<file path="src/rtl/mux_ctrl_rr_pkg.sv">
// Shared constants and state encoding for the crossbar output-mux controller.
package mux_ctrl_rr_pkg;

  localparam int PORT_NUB_TOTAL      = 4;
  localparam int ARB_MODE_FIXED      = 0;
  localparam int ARB_MODE_RR         = 1;
  localparam int MUXCTRL_TIMEOUT_DEF = 16;

  typedef enum logic {
    ST_IDLE = 1'b0,
    ST_BUSY = 1'b1
  } arb_state_e;

endpackage

</file>
<file path="src/rtl/mux_ctrl_rr_arb.sv">
// One output channel: source pick, packet lock, round-robin pointer and stall timeout.
module mux_ctrl_rr_arb
  import mux_ctrl_rr_pkg::*;
#(
  parameter int PORT_NUB  = PORT_NUB_TOTAL,
  parameter int WIDTH_SEL = (PORT_NUB > 1) ? $clog2(PORT_NUB) : 1,
  parameter int ARB_MODE  = ARB_MODE_RR,
  parameter int LOCK_EN   = 1,
  parameter int TIMEOUT   = MUXCTRL_TIMEOUT_DEF
) (
  input  logic                 clk,
  input  logic                 rst_n,
  input  logic [PORT_NUB-1:0]  vld,
  input  logic [PORT_NUB-1:0]  last,
  output logic                 wr_en,
  output logic [WIDTH_SEL-1:0] sel,
  output logic [PORT_NUB-1:0]  gnt,
  output logic                 busy,
  output logic                 timeout_err
);

  localparam int                 CW       = (TIMEOUT > 1) ? $clog2(TIMEOUT) : 1;
  localparam logic [CW-1:0]      CNT_MAX  = CW'((TIMEOUT > 0) ? TIMEOUT - 1 : 0);
  localparam logic [WIDTH_SEL-1:0] LAST_IDX = WIDTH_SEL'(PORT_NUB - 1);

  arb_state_e           state, state_nxt;
  logic [WIDTH_SEL-1:0] owner, owner_nxt, ptr, ptr_nxt;
  logic [WIDTH_SEL-1:0] pick, lo, winner;
  logic [CW-1:0]        cnt, cnt_nxt;
  logic                 terr_nxt, hit, take, rel;

  // Wrap is modulo PORT_NUB, which need not be a power of two.
  function automatic logic [WIDTH_SEL-1:0] wrap_inc(input logic [WIDTH_SEL-1:0] x);
    return (x == LAST_IDX) ? '0 : x + 1'b1;
  endfunction

  // Round-robin: lowest valid index >= ptr, else lowest valid overall (the wrap).
  always_comb begin
    pick = '0;
    lo   = '0;
    hit  = 1'b0;
    if (ARB_MODE == ARB_MODE_FIXED) begin
      for (int j = 0; j < PORT_NUB; j++)
        if (vld[j]) pick = WIDTH_SEL'(j);
    end else begin
      for (int j = PORT_NUB - 1; j >= 0; j--) begin
        if (vld[j]) begin
          lo = WIDTH_SEL'(j);
          if (WIDTH_SEL'(j) >= ptr) begin
            pick = WIDTH_SEL'(j);
            hit  = 1'b1;
          end
        end
      end
      if (!hit) pick = lo;
    end
  end

  assign winner = (state == ST_BUSY) ? owner : pick;
  assign take   = vld[winner];
  assign busy   = (state == ST_BUSY);

  // Data-path controls are combinational and forced low while reset is held.
  always_comb begin
    wr_en       = rst_n & take;
    sel         = rst_n ? winner : '0;
    gnt         = '0;
    gnt[winner] = wr_en;
  end

  always_comb begin
    state_nxt = state;
    owner_nxt = owner;
    ptr_nxt   = ptr;
    cnt_nxt   = cnt;
    terr_nxt  = 1'b0;
    rel       = 1'b0;
    case (state)
      ST_IDLE: begin
        if (take) begin
          if ((LOCK_EN != 0) && !last[winner]) begin
            state_nxt = ST_BUSY;
            owner_nxt = winner;
            cnt_nxt   = '0;
          end else begin
            rel = 1'b1;
          end
        end
      end
      ST_BUSY: begin
        if (take) begin
          cnt_nxt = '0;
          if (last[winner]) begin
            state_nxt = ST_IDLE;
            rel       = 1'b1;
          end
        end else if ((TIMEOUT != 0) && (cnt == CNT_MAX)) begin
          state_nxt = ST_IDLE;
          terr_nxt  = 1'b1;
          cnt_nxt   = '0;
          if (ARB_MODE == ARB_MODE_RR) ptr_nxt = wrap_inc(owner);
        end else if (TIMEOUT != 0) begin
          cnt_nxt = cnt + 1'b1;
        end
      end
      default: state_nxt = ST_IDLE;
    endcase
    if (rel && (ARB_MODE == ARB_MODE_RR)) ptr_nxt = wrap_inc(winner);
  end

  always_ff @(posedge clk or negedge rst_n) begin
    if (!rst_n) begin
      state       <= ST_IDLE;
      owner       <= '0;
      ptr         <= '0;
      cnt         <= '0;
      timeout_err <= 1'b0;
    end else begin
      state       <= state_nxt;
      owner       <= owner_nxt;
      ptr         <= ptr_nxt;
      cnt         <= cnt_nxt;
      timeout_err <= terr_nxt;
    end
  end

endmodule

</file>
<file path="src/rtl/mux_ctrl_rr.sv">
// Crossbar output-mux controller: one independent arbiter per output port.
module mux_ctrl_rr
  import mux_ctrl_rr_pkg::*;
#(
  parameter int PORT_NUB  = PORT_NUB_TOTAL,
  parameter int WIDTH_SEL = (PORT_NUB > 1) ? $clog2(PORT_NUB) : 1,
  parameter int ARB_MODE  = ARB_MODE_RR,
  parameter int LOCK_EN   = 1,
  parameter int TIMEOUT   = MUXCTRL_TIMEOUT_DEF
) (
  input  logic                          clk,
  input  logic                          rst_n,
  input  logic [PORT_NUB*PORT_NUB-1:0]  port_vaild,
  input  logic [PORT_NUB-1:0]           port_last,
  output logic [PORT_NUB-1:0]           wr_en_out,
  output logic [PORT_NUB*WIDTH_SEL-1:0] mux_sel,
  output logic [PORT_NUB*PORT_NUB-1:0]  grant,
  output logic [PORT_NUB-1:0]           out_busy,
  output logic [PORT_NUB-1:0]           timeout_err
);

  // Row i of each matrix belongs to output i; column j to input j.
  logic [PORT_NUB-1:0][PORT_NUB-1:0]  vld_mat, gnt_mat;
  logic [PORT_NUB-1:0][WIDTH_SEL-1:0] sel_mat;

  assign vld_mat = port_vaild;
  assign grant   = gnt_mat;
  assign mux_sel = sel_mat;

  generate
    for (genvar i = 0; i < PORT_NUB; i++) begin : g_out
      mux_ctrl_rr_arb #(
        .PORT_NUB (PORT_NUB),
        .WIDTH_SEL(WIDTH_SEL),
        .ARB_MODE (ARB_MODE),
        .LOCK_EN  (LOCK_EN),
        .TIMEOUT  (TIMEOUT)
      ) u_arb (
        .clk        (clk),
        .rst_n      (rst_n),
        .vld        (vld_mat[i]),
        .last       (port_last),
        .wr_en      (wr_en_out[i]),
        .sel        (sel_mat[i]),
        .gnt        (gnt_mat[i]),
        .busy       (out_busy[i]),
        .timeout_err(timeout_err[i])
      );
    end
  endgenerate

endmodule

</file>
<file path="config.mk">
export PLATFORM = asap7
export DESIGN_NAME = mux_ctrl_rr
export DESIGN_NICKNAME = d
export VERILOG_FILES = /design/src/rtl/mux_ctrl_rr_pkg.sv /design/src/rtl/mux_ctrl_rr_arb.sv /design/src/rtl/mux_ctrl_rr.sv
export SDC_FILE = /design/constraint.sdc
export NUM_CORES = 1
export LEC_CHECK = 0
export BUFFER_PORTS_ARGS = -buffer_cell BUFx2_ASAP7_75t_R
export CAP_MARGIN = 20
export CORE_AREA = 3 3 14.6 14.8
export CORNER = BC
export DETAILED_ROUTE_END_ITERATION = 6
export DIE_AREA = 0 0 17.6 17.8
export PLACE_DENSITY_LB_ADDON = 0.3
export SYNTH_ARGS = -nofsm -noshare
export SYNTH_HDL_FRONTEND = slang
export SYNTH_SLANG_ARGS = --single-unit
</file>
<file path="constraint.sdc">
# times in ps, capacitances in fF
create_clock -name clk -period 300 [get_ports clk]
set_input_delay 45 -clock clk [delete_from_list [all_inputs] [get_ports clk]]
set_output_delay 45 -clock clk [all_outputs]
set_load 5 [all_outputs]
</file>
# [After elaboration in Yosys (flattened, before gate mapping)]
# Index checks and enable logic that the tools add are counted.
[op_classes] addsub=12 magnitude_cmp=20 n_eq_ne=24 mux=188 bitwise=16 n_reduce_logical=24
[op_table] op="$mux W2" count=76
[op_table] op="$mux W1" count=76
[op_table] op="$mux W4" count=16
[op_table] op="$pmux W4 S2" count=4
[op_table] op="$reduce_and A3 Y1" count=8
[op_table] op="$add A2 B1 Y2 const B" count=8
[op_table] op="$add A4 B1 Y4 const B" count=4
[op_table] op="$and A4 B4 Y4" count=4
[op_table] op="$bmux W1 S2" count=8
[op_table] op="$eq A2 B2 Y1 const B" count=8
[op_table] op="$eq A4 B4 Y1 const B" count=4
[op_table] op="$ge A1 B2 Y1 const A" count=8
[op_table] op="$ne A2 B2 Y1 const B" count=8
[op_table] op="$reduce_bool A2 Y1" count=8
[op_table] op="$lt A2 B3 Y1 const B" count=4
[op_table] op="$demux W1 S2" count=4
[op_table] op="$ge A2 B1 Y1 const B" count=4
[op_table] op="$ge A2 B2 Y1 const A" count=4
[op_table] op="$ne A2 B1 Y1 const B" count=4
[op_table] op="$not A1 Y1" count=8
[op_table] op="$pmux W1 S2" count=4
[op_table] op="$reduce_and A2 Y1" count=4
[op_table] op="$and A1 B1 Y1" count=4
[op_table] op="$logic_and A1 B1 Y1" count=4
[totals] regBits=40 inputBits=22 output_inout_bits=36 word_cells=304

# [Logic depth before layout (Yosys ltp)]
[depth] depth_word=15 ltp_mapped=11 mapped_depth_nobuf=8

# [Cells and area by module]
# Synthesis repeated with hierarchy kept, for this count alone.
[unflattened] cells_unflattened=442 area_unflattened_um2=54.529
[modules_own_cells] mod="mux_ctrl_rr_arb (g_out[1].u_arb ...)" n_inst=2 cells_each=115 area_per_inst_um2=13.734 seq_area_each_um2=3.791
[modules_own_cells] mod="mux_ctrl_rr_arb (g_out[0].u_arb)" n_inst=1 cells_each=106 area_per_inst_um2=13.574 seq_area_each_um2=3.791
[modules_own_cells] mod="mux_ctrl_rr_arb (g_out[3].u_arb)" n_inst=1 cells_each=106 area_per_inst_um2=13.486 seq_area_each_um2=3.791

# [Least setup slack after synthesis]
# Ideal clock, no wire load.
[synth_timing] path_type="register to output" start="reg g_out[1].u_arb.ptr[1]" end="out grant[4]" arrival_ps=233.8 required_time_ps=255.0 setup_slack_ps=21.2 path_stages_with_launch=10 path_buffers=2 cell_sequence="DFFASRHQNx1 BUFx6f AND3x1 AO221x1 OR3x1 AOI21x1 OR3x1 AND3x1 BUFx2 AND3x1"
[synth_via] elab_cells_between_ends=26 cone_classes="5 x order compare; 18 x mux; 2 x bitwise; 1 x reduce/logical"
[synth_rtl] item="start: declaration" line="mux_ctrl_rr_arb.sv:27" source="logic [WIDTH_SEL-1:0] owner, owner_nxt, ptr, ptr_nxt;"
[synth_rtl] item="start signal: assignment" line="mux_ctrl_rr_arb.sv:121" source="ptr <= ptr_nxt;"
[synth_rtl] item="$ge A2 B2 Y1" line="mux_ctrl_rr_arb.sv:49" source="if (WIDTH_SEL'(j) >= ptr) begin"
[synth_rtl] item="$mux W2 or $mux W1 (tied branches)" line="mux_ctrl_rr_arb.sv:49"
[synth_rtl] item="$mux W2 or $mux W1 (tied branches)" line="mux_ctrl_rr_arb.sv:47" source="if (vld[j]) begin"
[synth_rtl] item="$mux W2 or $mux W1 (tied branches)" line="mux_ctrl_rr_arb.sv:49"
[synth_rtl] item="$mux W2 or $mux W1 (tied branches)" line="mux_ctrl_rr_arb.sv:47"
[synth_rtl] item="$mux W2 or $mux W1 (tied branches)" line="mux_ctrl_rr_arb.sv:49"
[synth_rtl] item="$mux W2 or $mux W1 (tied branches)" line="mux_ctrl_rr_arb.sv:47"
[synth_rtl] item="$mux W2 *" line="mux_ctrl_rr_arb.sv:55" source="if (!hit) pick = lo;"
[synth_rtl] item="$mux W2 *" line="mux_ctrl_rr_arb.sv:59" source="assign winner = (state == ST_BUSY) ? owner : pick;"
[synth_rtl] item="$bmux W1 S2 *" line="mux_ctrl_rr_arb.sv:60" source="assign take = vld[winner];"
[synth_rtl] item="$mux W1 (implied by the code) *" line="mux_ctrl_rr_arb.sv:60"
[synth_rtl] item="$and A1 B1 Y1 *" line="mux_ctrl_rr_arb.sv:65" source="wr_en = rst_n & take;"
[synth_rtl] item="net g_out[1].u_arb.wr_en" line="mux_ctrl_rr_arb.sv:15" source="output logic wr_en,"
[synth_rtl] item="$and A4 B4 Y4 (no source line) *"
[synth_rtl] item="end: declaration" line="mux_ctrl_rr.sv:17" source="output logic [PORT_NUB*PORT_NUB-1:0] grant,"
# The timed path passes the listed nets; every way through them passes the cells marked *. The select of a mux whose other input is x is not followed.

# [Final worst setup path]
[layout_timing] start="reg g_out[1].u_arb.ptr[1]" end="out grant[4]"
[layout_via] elab_chain_cells=14 elab_cells_between_ends=26 cone_classes="5 x order compare; 18 x mux; 2 x bitwise; 1 x reduce/logical"
[layout_rtl] item="$ge A2 B2 Y1" line="mux_ctrl_rr_arb.sv:49"
[layout_rtl] item="$mux W2 or $mux W1 (tied branches)" line="mux_ctrl_rr_arb.sv:49"
[layout_rtl] item="$mux W2 or $mux W1 (tied branches)" line="mux_ctrl_rr_arb.sv:47"
[layout_rtl] item="$mux W2 or $mux W1 (tied branches)" line="mux_ctrl_rr_arb.sv:49"
[layout_rtl] item="$mux W2 or $mux W1 (tied branches)" line="mux_ctrl_rr_arb.sv:47"
[layout_rtl] item="$mux W2 or $mux W1 (tied branches)" line="mux_ctrl_rr_arb.sv:49"
[layout_rtl] item="$mux W2 or $mux W1 (tied branches)" line="mux_ctrl_rr_arb.sv:47"
[layout_rtl] item="$mux W2 *" line="mux_ctrl_rr_arb.sv:55"
[layout_rtl] item="$mux W2 *" line="mux_ctrl_rr_arb.sv:59"
[layout_rtl] item="$lt A2 B3 Y1 (implied by the code) or $ge A2 B1 Y1 (tied branches)" line="mux_ctrl_rr_arb.sv:68" source="gnt[winner] = wr_en;"
[layout_rtl] item="$logic_and A1 B1 Y1 (implied by the code)" line="mux_ctrl_rr_arb.sv:68"
[layout_rtl] item="$mux W1 (implied by the code)" line="mux_ctrl_rr_arb.sv:68"
[layout_rtl] item="$demux W1 S2" line="mux_ctrl_rr_arb.sv:68"
[layout_rtl] item="$and A4 B4 Y4 (no source line) *"
# Mark *: on every way between the ends. The rest lies on a longest branch, timed or not. The select of a mux whose other input is x is not followed.

==> impl_results.md <==
- Status: finished, violations left
- Failing checks: setup timing
- Clk network pwr share: 0.064
- Total core area: 131.0 um^2
- Post-synthesis cell count: ~420
- DRT iter0 DRCs: 75
- Final WS setup: -11.96 ps
- Final Hold Viols: 0
- Fillers: between 600 and 700
- Worst Path Buf+Inv: 2
- Area share of the largest cell type after synthesis: 0.2902
- CTS max path bufs: 2
- Post-synthesis sequential area ratio: 0.2902
- Async set or reset register ratio after synthesis: 1.000
- Die Ht: between 15 and 20 um
- P per Cell Area: ~32000 nW/um^2
- Detail Route Antenna Nets: 0
- RSZ-0062 raised after global routing: yes
- Clock slew at reported path FFs: 18 ps
- Max_slew headroom: 0.7667
- Syn Area/Cell: 0.1232 um^2
- Startpoint types: register
- Remaining DRCs: 0
- Buffers on Ports: between 50 and 60
- Worst path depth: 9
- Antenna diodes: 0
- Worst Hold Class: input pin to async pin
- Total power: about 2.1 mW
- CTS tree: done
- Crit-path cells: BUFx3, NAND2x1, OAI21x1, AO221x1, AO221x1, OR3x1, AND3x4, AND3x1, BUFx3
- FMAX: around 3.2 GHz
- Hold buffers post-CTS: 0
- CTS buffer count: 5
- CP Capture Type: primary output
- Leakage: 35.20 nW
- Setup TNS: -90.14 ps
- Max VDD drop: 6.840 mV
- Clock Skews: 2.730 ps
- Required time worst endpoint: 255 ps
- Final setup vio count: 13
- Net Sw Frac: 0.4731
- First-pass GRT wire length: 1959 um
- Routed wire length: between 1000 and 1500 um
- Synth Warn #: 1
- Nets@finish: between 500 and 600
- Top cells by count, synth: AND3x1, INVx1, DFFASRHQNx1
- Area taken by multi-input logic gates: approximately 33 um^2
- Clock Latency Late Sink: about 43 ps
- Netlist Area Pre-Place: ~52 um^2
- Largest delay contributor family on the critical path: simple AND/OR/NAND/NOR gates
- Vias per inst: around 7.0
- Number of I/O pins: 58
- FP Rows: 42
- GPL Wtd Cong: around 0.53
- Grt ovf: 0
- Avg WL per Cell: approximately 2 um
- Vias in the first global route: a little under 4000
- Hold WS: ~8.7 ps
- Sequential share of power: 0.173
- Syn-to-layout area delta: 22.18%
- Synth area leader: DFFASRHQNx1
- Max FO, Critical Path: 5
- Tot GR Track Use: 0.04721
- Final worst-path cycle share: 1.040
- DR pass1 iterations: 4
- Effective utilization at floorplan: 0.3988
- Tmin final: approximately 310 ps
- Vias post-DR: 4398
- Count leader, synth: AND3x1
- Finished Core Util: 0.4872
- Slowest CP cell: DFFASRHQNx1
- Internal Power: 1.089 mW
- Clk sink count: 40
- Register area: 15.16 um^2
- Sw power: 0.9775 mW
- Arr. time, crit path: ~270 ps
- Critical Path Max Stage Delay: 51 ps
- Synth area leaders: DFFASRHQNx1, AND3x1, AND2x2
- Final instance area: around 64 um^2
- # Max-Cap Violations: 0
- Cells on worst reg2reg path: 11
- Placed cell areas: around 60 um^2
- Max Transition Viols Final: 0
- Final HPWL DP: 983.9 um
- CTS root buf: BUFx4
- Largest net degree at the start of global routing: 23
- Post-synthesis cell type count: 44
- Die width: 17.60 um
- Top_reg_cell synth: DFFASRHQNx1
- Share of layout cells above drive strength 1: 0.4004
- Combinational fraction of design power: 0.763
- H-Tree Depth: 2
- DIE AREA: ~310 um^2
- Slew @ Worst Pin: around 75 ps
- Seq cells post-synth: 40
- Critical path class: register to primary output
## metal layers
layer  global-route usage  up-vias  routed length (um)
M5                0.01542        0                  53
M4                0.02385       36                 155
M1                      -     1702                   -
M6                      0        0                   0
M3                0.08973      246                 589
M2                 0.1017     2414                 455
M7                      0        -                   0
## power by group through the flow
stage	Combinational [mW]	Clock, mW	Sequential [mW]
2_1_floorplan	1.25	0	0.345
3_3_place_gp	1.39	0	0.373
3_5_place_dp	1.40	0	0.374
4_1_cts	1.52	0.138	0.360
5_1_grt	1.64	0.144	0.363
6_report	1.58	0.133	0.357
## worst reg2reg max path, stage delays in order (launching register included)
cell and delay [ps]:
DFFASRHQNx1 51, BUFx3 20, NAND2x1 9, OAI21x1 11, AO221x1 28, AO221x1 25
OR3x1 25, BUFx3 15, BUFx3 15, OA211x2 35, NOR2x2 15, AO221x2 25
## final timing paths
path,slack [ps],from,end
worst min register to register,46,g_out[1].u_arb.owner[1],g_out[1].u_arb.owner[1]
worst max register to register,14,g_out[1].u_arb.ptr[1],g_out[1].u_arb.cnt[2]
min in group clk,42,port_vaild[11],g_out[2].u_arb.owner[1]
max in group asynchronous,237,rst_n,g_out[1].u_arb.ptr[1]
worst min-delay path,9,rst_n,g_out[0].u_arb.ptr[0]
worst max-delay path,-12,g_out[1].u_arb.ptr[1],grant[4]
## through the flow
step,std cells,setup slack [ps]
after floorplan,463,21.21
after global placement,591,15.40
after detailed placement,591,9.168
after CTS,620,-10.87
after global routing,631,-21.51
final,631,-11.96
## state kept, by name, summed over array words and instances (netlist names)
| name | cells |
|---|---|
| g_out.u_arb.timeout_err | 4 |
| g_out.u_arb.owner | 8 |
| g_out.u_arb.busy | 4 |
| g_out.u_arb.ptr | 8 |
| g_out.u_arb.cnt | 16 |
## cell usage in the layout, fill, tap and decap left out, types with 13 or more instances in the layout
| cell | count |
|---|---|
| BUFx3 | 55 |
| BUFx2 | 49 |
| AND3x1 | 45 |
| INVx1 | 42 |
| DFFASRHQNx1 | 40 |
| TIEHIx1 | 40 |
| AO21x1 | 35 |
| AND2x2 | 35 |
| NOR2x1 | 24 |
| NAND2x1 | 18 |
| AOI21x1 | 16 |
| OR2x2 | 14 |
| OA211x2 | 13 |
## logic make-up (layout without fill, tap and decap cells)
kind of cell    count (synthesis)  after routing  synth area share
xor+xnor                        9              9           0.02762
other cells                     1             40         0.0008371
simple gates                  171            171            0.2988
buf+inv                        72            156           0.08092
compound gates                131            131            0.3016
flops                          40             40            0.2902
## area by class of cell
type / instances / share of cell area
Tie cell: 40 / 0.02740
Inverter: 46 / 0.03311
Multi-Input combinational cell: 311 / 0.5207
Timing Repair Buffer: 103 / 0.1302
Tap cell: 84 / 0.03836
Clock buffer: 7 / 0.01279
Sequential cell: 40 / 0.2375
## what timing repair did
item	4_1_cts	5_1_grt
pin swaps	10	10
gates resized for setup	15	6
setup buffers	22	11
endpoints found under the setup margin	18	19
(Power assumes the default switching activity.)
